$ cat config.mk
export PLATFORM = ihp-sg13g2
export DESIGN_NAME = serial_add_sub_4_bit
export DESIGN_NICKNAME = d
export VERILOG_FILES = /design/src/rtl/serial_add_sub_4_bit.sv
export SDC_FILE = /design/constraint.sdc
export NUM_CORES = 1
export LEC_CHECK = 0
export BUFFER_PORTS_ARGS = -buffer_cell sg13g2_buf_2
export CAP_MARGIN = 20
export CORE_UTILIZATION = 50
export DETAILED_ROUTE_END_ITERATION = 16
export GPL_ROUTABILITY_DRIVEN = 0
export HOLD_SLACK_MARGIN = 0.15
export MAX_ROUTING_LAYER = Metal4
export PLACE_DENSITY = 0.69
export SYNTH_ARGS = -nofsm -noshare
export SYNTH_HDL_FRONTEND = slang
export SYNTH_SLANG_ARGS = --single-unit
$ cat constraint.sdc
create_clock -name clk -period 2.1 [get_ports clk]
set_input_delay 0.105 -clock clk [delete_from_list [all_inputs] [get_ports clk]]
set_output_delay 0.105 -clock clk [all_outputs]
set_load 0.02 [all_outputs]
$ cat src/rtl/serial_add_sub_4_bit.sv
// serial_add_sub_4_bit: 4-bit two's complement add/subtract computed one bit
// per cycle, LSB first, through a single full adder and one carry flop.
//
// Ports
//   clk    : clock, all state updates on the rising edge
//   rst    : synchronous active-high reset
//   start  : operation request, sampled only while idle
//   M      : mode, 0 = A_in + B_in, 1 = A_in - B_in
//   A_in   : operand A, captured with start
//   B_in   : operand B, captured with start
//   busy   : high while operand bits are being processed
//   done   : one-cycle pulse, S_out/V/C4 valid from this cycle on
//   S_out  : result
//   V      : signed overflow (carry into bit 3 XOR carry out of bit 3)
//   C4     : carry out of bit 3
module serial_add_sub_4_bit (
  input  logic       clk,
  input  logic       rst,
  input  logic       start,
  input  logic       M,
  input  logic [3:0] A_in,
  input  logic [3:0] B_in,
  output logic       busy,
  output logic       done,
  output logic [3:0] S_out,
  output logic       V,
  output logic       C4
);

  localparam int unsigned W  = 4;
  localparam int unsigned IW = 2;

  typedef enum logic {
    IDLE = 1'b0,
    RUN  = 1'b1
  } state_t;

  state_t state, state_nxt;

  // Datapath registers
  logic [W-1:0]  a_q, b_q, acc_q;
  logic          carry_q;
  logic [IW-1:0] idx_q;

  // Next values for every datapath register and output
  logic [W-1:0]  a_d, b_d, acc_d, s_d;
  logic          carry_d, busy_d, done_d, v_d, c4_d;
  logic [IW-1:0] idx_d;

  // The single full adder
  logic fa_a, fa_b, fa_s, fa_co, last_bit;

  assign fa_a     = a_q[idx_q];
  assign fa_b     = b_q[idx_q];
  assign fa_s     = fa_a ^ fa_b ^ carry_q;
  assign fa_co    = (fa_a & fa_b) | (fa_a & carry_q) | (fa_b & carry_q);
  assign last_bit = (idx_q == IW'(W - 1));

  // State register
  always_ff @(posedge clk) begin
    if (rst) state <= IDLE;
    else     state <= state_nxt;
  end

  // Next-state logic; leaving RUN after bit 3 keeps the index from wrapping
  // into a fifth step
  always_comb begin
    state_nxt = state;
    case (state)
      IDLE:    if (start) state_nxt = RUN;
      RUN:     if (last_bit) state_nxt = IDLE;
      default: state_nxt = IDLE;
    endcase
  end

  // Datapath / output next values
  always_comb begin
    a_d     = a_q;
    b_d     = b_q;
    acc_d   = acc_q;
    carry_d = carry_q;
    idx_d   = idx_q;
    s_d     = S_out;
    v_d     = V;
    c4_d    = C4;
    busy_d  = 1'b0;
    done_d  = 1'b0;
    case (state)
      IDLE: begin
        if (start) begin
          // Subtraction: invert B here and inject M as the initial carry
          a_d     = A_in;
          b_d     = B_in ^ {W{M}};
          carry_d = M;
          idx_d   = '0;
          acc_d   = '0;
        end
      end
      RUN: begin
        acc_d[idx_q] = fa_s;
        carry_d      = fa_co;
        idx_d        = idx_q + IW'(1);
        if (last_bit) begin
          // carry_q is the carry into bit 3, fa_co the carry out of it
          s_d    = acc_d;
          c4_d   = fa_co;
          v_d    = carry_q ^ fa_co;
          done_d = 1'b1;
        end else begin
          busy_d = 1'b1;
        end
      end
      default: ;
    endcase
  end

  // Datapath and output registers
  always_ff @(posedge clk) begin
    if (rst) begin
      a_q     <= '0;
      b_q     <= '0;
      acc_q   <= '0;
      carry_q <= 1'b0;
      idx_q   <= '0;
      busy    <= 1'b0;
      done    <= 1'b0;
      S_out   <= '0;
      V       <= 1'b0;
      C4      <= 1'b0;
    end else begin
      a_q     <= a_d;
      b_q     <= b_d;
      acc_q   <= acc_d;
      carry_q <= carry_d;
      idx_q   <= idx_d;
      busy    <= busy_d;
      done    <= done_d;
      S_out   <= s_d;
      V       <= v_d;
      C4      <= c4_d;
    end
  end

endmodule

After elaboration in Yosys (flattened, before gate mapping)
Index checks and enable logic that the tools add are counted.
W data, S select, Z words.
{"block": "totals", "latchBits": 0, "ram_bits": 0, "romBits": 0, "n_memories": 0, "elab_cells": 47, "regBits": 24}
{"block": "classes", "bitwise": 10, "eq_ne": 2, "n_shift": 0, "add_sub_neg": 1, "n_mul": 0, "n_lt_le_gt_ge": 2, "muxes": 17, "div": 0, "reduce_logical": 4}
{"cell": "$pmux W4 S2", "n": 1}
{"cell": "$mux W1", "n": 7}
{"cell": "$bmux W1 S2", "n": 2}
{"cell": "$bwmux W4", "n": 1}
{"cell": "$mux W4", "n": 1}
{"cell": "$pmux W1 S2", "n": 2}
{"cell": "$pmux W2 S2", "n": 1}
{"cell": "$reduce_and A2 Y1", "n": 2}
{"cell": "$xor A4 B4 Y4", "n": 1}
{"cell": "$and A1 B1 Y1", "n": 3}
{"cell": "$lt A2 B3 Y1 const B", "n": 1}
{"cell": "$xor A1 B1 Y1", "n": 3}
{"cell": "$add A2 B1 Y2 const B", "n": 1}
{"cell": "$demux W1 S2", "n": 1}
{"cell": "$eq A2 B2 Y1 const B", "n": 1}
{"cell": "$ge A2 B1 Y1 const B", "n": 1}
{"cell": "$mux W2", "n": 1}
{"cell": "$ne A2 B2 Y1 const B", "n": 1}
{"cell": "$or A1 B1 Y1", "n": 2}
{"cell": "$reduce_or A2 Y1", "n": 1}
{"cell": "$logic_and A1 B1 Y1", "n": 1}
{"cell": "$not A1 Y1", "n": 1}

Depth between registers and ports, before layout
Gate-level depths: netlist of run 1.
{"block": "depth", "ltp_word": 6, "ltp_mapped": 6}

Worst setup path after synthesis of run 1
OpenSTA, ideal clock, no wires.
{"block": "synth_path", "path_type": "register -> register", "startpoint": "register idx_q[0]", "endpoint": "register V", "setup_ps": 128, "path_stages_with_launch": 5, "required_ps": 1972, "arrival_ps": 855, "synth_period_minus_slack_ps": 983, "path_slack_ps": 1117, "path_cell_list": "dfrbpq_1 > mux4_1 > or2_1 > mux2_1 > o21ai_1"}
{"block": "synth_via", "elab_chain_cells": 6, "word_cells_on_any_way": 12, "classes_between": "eq/ne (1); mux (4); bitwise (6); reduce/logical (1)"}
{"item": "start: declaration", "line": "43", "text": "logic [IW-1:0] idx_q;"}
{"item": "start signal: assignment", "line": "135", "text": "idx_q <= idx_d;"}
{"item": "$bmux W1 S2 (on tied branches)", "line": "53, 54"}
{"item": "$mux W1 (on tied branches)", "line": "53, 54"}
{"item": "$and A1 B1 Y1", "line": "56", "text": "assign fa_co = (fa_a & fa_b) | (fa_a & carry_q) | (fa_b & carry_q);"}
{"item": "$or A1 B1 Y1 (2 in a row)", "line": "56"}
{"item": "$xor A1 B1 Y1", "line": "107", "text": "v_d = carry_q ^ fa_co;"}
{"item": "end signal: assignment", "line": "139", "text": "V <= v_d;"}
{"item": "end: declaration", "line": "26", "text": "output logic V,"}
Parallel ways exist; a longest one is shown, timed or not. The select of a mux whose other input is x is not followed.
A chain may end at the register's enable or synchronous reset.

Worst setup path in the final report of run 1
Ends and elaborated chain as after synthesis.

==> results of run 1 <==
placed cells by master, fill, tap and decap left out, types with 6 or more instances in the layout:
cell and instances:
buf_2 24, dfrbpq_1 23, tiehi 23, nand2_1 15
nor2_1 11, dlygate4sd3_1 10, o21ai_1 9, nor2b_1 8
a21oi_1 7, inv_1 6, xor2_1 6
synthesized netlist by cell type, drive strengths merged:
master  number  area, sq um
and3         1         12.7
nand2b       3         27.2
a21oi        8         78.0
nand3        3         27.2
buf          5         98.0
inv          5         27.2
mux2         6          111
or4          1         14.5
nor2b        8         72.6
a22oi        3         32.5
mux4         2         76.2
nand2       15          109
or2          1         9.07
nor3         4         36.3
tiehi        1         7.26
nand4        3         32.7
xor2         6         87.1
nor2        11         79.8
o21ai        9         81.6
and2         3         27.2
dfrbpq      23         1130
stage by stage:
stage	power, uW	instances
after floorplan	692	143
after global placement	706	162
after detailed placement	710	162
after CTS	855	178
after global routing	882	178
final	849	178
registers in the layout, summed over array words and instances, names as in the netlist:
register  cells
b_q           4
acc_q         3
V             1
idx_q         2
C4            1
a_q           4
S_out         4
state         1
done          1
carry_q       1
busy          1
cell type report:
cell class              count  area (sq um)
fillers                   222          1540
flip-flops and latches     23          1130
repair buffers             34           372
clock buffers               5          45.4
multi-input cells          87           914
inverters                   5          27.2
tie cells                  23           167
clock inverters             1          5.44
worst register-to-register path: stages (launching register included):
cell and delay (ns):
dfrbpq_1 0.27, buf_1 0.18, mux4_1 0.28, or2_1 0.11, mux2_1 0.11, o21ai_1 0.08
report_power, final:
group	internal, uW	switching (uW)
clock network	49.0	88.5
registers	609	9.37
logic	48.6	43.9
what timing repair did:
action,in CTS,in global routing
gates resized for setup,0,0
hold buffers,10,0
endpoints found under the hold margin,11,0
setup endpoints to repair,0,0
setup buffers,0,0
cells by family after synthesis:
kind of cell / synth area share
AND/OR/NAND/NOR: 0.206
flip-flops: 0.518
AO/OA/AOI/OAI: 0.0884
buffers and inverters: 0.0576
multiplexers: 0.0860
XOR/XNOR: 0.0401
other: 0.00334
per-layer routing:
metal / share of wire / GRT usage
Metal5: 0 / -
Metal4: 0.034 / 0
Metal3: 0.39 / 0.0709
Metal2: 0.57 / 0.153
how the worst min path moves through the flow:
stage | startpoint | endpoint | slack [ns] | cells past startpoint
CTS | M | b_q[1]$_SDFFE_PP0P_ | 0.18 | 4
global placement | A_in[1] | a_q[1]$_SDFFE_PP0P_ | 0.28 | 3
floorplan | A_in[0] | a_q[0]$_SDFFE_PP0P_ | 0.21 | 2
finish | M | b_q[1]$_SDFFE_PP0P_ | 0.19 | 4
global route | M | b_q[1]$_SDFFE_PP0P_ | 0.18 | 4
detailed placement | V$_SDFFE_PP0P_ | V$_SDFFE_PP0P_ | 0.28 | 2
==> flow_metrics.py, run 1 <==
metrics = {
    "status": {
        "status": "complete, no violations",
    },
    "worst_setup_path": {
        "r2r-end": "V$_SDFFE_PP0P_",
        "required_ns": 2.17,
        "startpoint_type": "flop",
        "crit_type": "flop to flop",
        "critPathMaxFanout": 7,
        "crit_arrival_ns": 1.23,
        "regToRegSetupSlack_ns": 0.94,
        "reg2regPathDepth": 5,
        "cp-endpoint": "V$_SDFFE_PP0P_",
        "cpMaxStageDelayCell": "mux4_1",
        "path_delay_family": "multiplexers",
        "crit_path_end_kind": "flop",
        "path_depth": 5,
        "crit_buf_inv": 1,
        "crit_chain": "buf_1 -> mux4_1 -> or2_1 -> mux2_1 -> o21ai_1",
        "cpPeakStageDelay_ns": 0.28,
        "reg2reg_from": "idx_q[0]$_SDFFE_PP0P_",
        "setup.worst_path.start": "idx_q[0]$_SDFFE_PP0P_",
    },
    "sta": {
        "fin_setup_tns_ns": 0,
        "fin_hold_ws_ns": 0.189,
        "relSlewSlack": 0.876,
        "hold_viol": 0,
        "min_period_ns": 1.16,
        "drv_slew": 0,
        "rsz0062_at_grt": "false",
        "setup_ws_ns": 0.942,
        "tightestPinTransition_ns": 0.311,
        "fmax_mhz": 864,
        "fin_worst_skew_ns": 0.00747,
        "drv_fanout": 0,
        "setup_viol_count_final": 0,
        "fin_crit_sh": 0.551,
    },
    "floorplan": {
        "die_area_sq_um": 10200,
        "coreArea_sq_um": 4190,
        "die-height_microns": 101,
        "io_pins": 20,
        "start_util": 0.518,
        "die_x_microns": 101,
        "rows": 17,
        "num_tap_cells": 0,
    },
    "route": {
        "routed-wl-metal3_microns": 1370,
        "drt_iter0_drc": 61,
        "wl_metal2_microns": 2010,
        "drc": 0,
        "routedWlPerCell_microns": 19.6,
        "antenna_left": 0,
        "metal4_length_microns": 118,
        "dr_total_vias": 949,
        "via_per_inst": 5.33,
        "wirelength_microns": 3500,
        "firstDrtPassIters": 4,
    },
    "flow_run": {
        "drv_cap": 0,
    },
    "placement": {
        "port_buffers": 19,
        "dp_hpwl_microns": 2680,
        "pre_cts_ws_ns": 0.982,
        "placedInstanceArea_sq_um": 2440,
    },
    "layout": {
        "post-route-util": 0.634,
        "drive_above_1_share": 0.146,
        "design_area_sq_um": 2660,
        "num_antenna_cells": 0,
        "fin_nets": 191,
        "area_growth_syn_to_layout_pct": 22.3,
    },
    "logic_synthesis": {
        "ys_seq_area_frac": 0.518,
        "ys_ff_latch": 23,
        "syn-instance-count": 121,
        "yosysWarnings": 1,
        "avgSynthCellArea_sq_um": 18.0,
        "synth_cell_types": 26,
        "synth_area_sq_um": 2170,
    },
    "power": {
        "ir_drop_mv": 2.44,
        "powerDensity_nw_per_um2": 319,
        "leakage_uw": 0.109,
    },
    "clock_tree": {
        "insertion_delay_ns": 0.20,
        "cts_max_level": 2,
        "cts_buffers": 5,
        "clockBufferDepth": 2,
        "cts-root-buf": "buf_2",
        "cts_tree": "built",
        "cts_sinks": 23,
        "clkTransAtPathRegs_ns": 0.07,
    },
    "grt": {
        "antenna_found_initial": 0,
        "grt_pass1_wl_microns": 5970,
        "grt_max_degree": 9,
        "grt_pass1_vias": 969,
        "gr-total-overflow": 0,
        "grtUsageTotal": 0.0741,
    },
    "min_path": {
        "hp-class": "input port to flop",
    },
}
(Power assumes the default switching activity.)
==> run 2: changes to the inputs <==
--- a/config.mk
+++ b/config.mk
@@ -12,7 +12,7 @@
 export GPL_ROUTABILITY_DRIVEN = 0
 export HOLD_SLACK_MARGIN = 0.15
 export MAX_ROUTING_LAYER = Metal4
-export PLACE_DENSITY = 0.69
+export PLACE_DENSITY = 0.72
 export SYNTH_ARGS = -nofsm -noshare
 export SYNTH_HDL_FRONTEND = slang
 export SYNTH_SLANG_ARGS = --single-unit
==> constraint.sdc (replaced) <==
create_clock -name clk -period 1 [get_ports clk]
set_input_delay 0.05 -clock clk [delete_from_list [all_inputs] [get_ports clk]]
set_output_delay 0.05 -clock clk [all_outputs]
set_load 0.02 [all_outputs]
==> run 2 against run 1 <==
Critical path depth grew 1; first-iteration DRC count shrank 16%; utilization grew 2.9 points; non-clock buffer count grew 10; via count grew 0.53%.
==> flow_metrics.py, run 2 (synthesized netlist as in run 1, its figures left out) <==
metrics = {
    "sta": {
        "relSlewSlack": 0.933,
        "setup_viol_count_final": 0,
        "drv_slew": 0,
        "fin_worst_skew_ns": 0.00906,
        "fmax_mhz": 1030,
        "fin_crit_sh": 0.973,
        "hold_viol": 0,
        "rsz0062_at_grt": "true",
        "tightestPinTransition_ns": 0.169,
        "drv_fanout": 0,
        "min_period_ns": 0.973,
    },
    "layout": {
        "post-route-util": 0.663,
        "seqCellArea_sq_um": 1130,
        "layout.cells.most_common": "buf_2",
        "reg_top3": "S_out x4, a_q x4, b_q x4",
        "mostFrequentLayoutCells": "buf_2, tiehi, dfrbpq_1, nand2_1, dlygate4sd3_1",
        "fin_nets": 201,
        "design_area_sq_um": 2780,
        "area_growth_syn_to_layout_pct": 27.9,
        "num_antenna_cells": 0,
        "final_cells": 188,
        "n_fill_cell": 222,
        "drive_above_1_share": 0.176,
        "multiInputGateArea_sq_um": 929,
    },
    "worst_setup_path": {
        "crit_arrival_ns": 1.06,
        "cpPeakStageDelay_ns": 0.38,
        "crit_type": "input port to flop",
        "regToRegSetupSlack_ns": 0.04,
        "crit_chain": "dlygate4sd3_1 -> buf_2 -> xor2_1 -> dlygate4sd3_1 -> nor2_1 -> nor3_1",
        "cpMaxStageDelayCell": "dlygate4sd3_1",
        "crit_path_end_kind": "flop",
        "startpoint_type": "input port",
        "path_common_cell": "dlygate4sd3_1",
        "required_ns": 1.09,
        "critPathMaxFanout": 1,
    },
    "grt": {
        "gr-total-overflow": 0,
        "use_metal2": 0.155,
        "antenna_found_initial": 0,
        "grt_max_degree": 9,
        "grtUsagemetal3": 0.0740,
        "grt_pass1_wl_microns": 6280,
        "grtUsageTotal": 0.0761,
        "use_metal4": 0,
        "busiest_layer": "Metal2",
        "grt_pass1_vias": 1059,
    },
    "clock_tree": {
        "clockBufferDepth": 2,
        "cts-root-buf": "buf_2",
        "cts_max_level": 2,
        "clkTransAtPathRegs_ns": 0.07,
        "insertion_delay_ns": 0.20,
        "cts_tree": "built",
        "cts_sinks": 23,
        "cts_buffers": 5,
    },
    "route": {
        "drt_iter0_drc": 51,
        "routedWlPerCell_microns": 18.7,
        "dr_total_vias": 954,
        "via_per_inst": 5.07,
        "antenna_left": 0,
        "drc": 0,
        "wirelength_microns": 3510,
        "firstDrtPassIters": 4,
    },
    "floorplan": {
        "die-height_microns": 101,
        "num_tap_cells": 0,
        "start_util": 0.518,
        "coreArea_sq_um": 4190,
        "io_pins": 20,
        "rows": 17,
        "die_area_sq_um": 10200,
        "die_x_microns": 101,
    },
    "power": {
        "powerDensity_nw_per_um2": 648,
        "leakage_uw": 0.102,
        "ir_drop_mv": 7.54,
        "p_total_uw": 1800,
    },
    "flow_run": {
        "drv_cap": 0,
    },
    "status": {
        "status": "complete, no violations",
    },
    "min_path": {
        "hp-class": "input port to flop",
    },
    "placement": {
        "placedInstanceArea_sq_um": 2480,
        "dp_hpwl_microns": 2770,
        "dp.cells": 167,
        "port_buffers": 19,
    },
}
run 2: area by class of cell:
cell class | count | share of cell area
Clock buffer | 5 | 0.0163
Clock inverter | 1 | 0.00196
Inverter | 5 | 0.00979
Multi-Input combinational cell | 87 | 0.334
Sequential cell | 23 | 0.407
Tie cell | 23 | 0.0601
Timing Repair Buffer | 44 | 0.171
run 2: critical path: cells and delay by family:
family	cells	cell delay (ns)
buffers and inverters	3	0.83
AND/OR/NAND/NOR	2	0.10
XOR/XNOR	1	0.09
run 2: final timing paths:
path,depth (start not counted),end,from
hold / removal,4,b_q[1]$_SDFFE_PP0P_,M
hold reg to reg,2,C4$_SDFFE_PP0P_,C4$_SDFFE_PP0P_
setup reg to reg,4,V$_SDFFE_PP0P_,idx_q[0]$_SDFFE_PP0P_
setup / recovery,6,b_q[3]$_SDFFE_PP0P_,B_in[3]
run 2: routing by layer:
layer	up-vias	routed length [microns]
Metal5	-	0
Metal4	0	48
Metal3	12	1340
Metal2	402	2120
Metal1	540	-
run 2: where the power goes:
| part | switching [uW] | internal, uW |
|---|---|---|
| Combinational | 95.8 | 116 |
| Sequential | 19.9 | 1280 |
| Clock | 186 | 103 |
| Total | 302 | 1500 |
run 2: what timing repair did:
action | in CTS | in global routing
gates resized for setup | 2 | 5
hold buffers | 14 | 1
setup buffers | 2 | 0
endpoints found under the setup margin | 3 | 7
pin swaps | 0 | 1
gates cloned | 0 | 0
endpoints found under the hold margin | 14 | 1
run 2: per-stage QoR:
step	setup WS [ns]	hold WS, ns	TNS [ns]
finish	0.0267	0.120	0
global route	-0.0296	0.158	-0.0760
CTS	0.0135	0.197	0
detailed placement	0.00972	0.229	0
global placement	0.0115	0.221	0
floorplan	0.0172	0.156	0
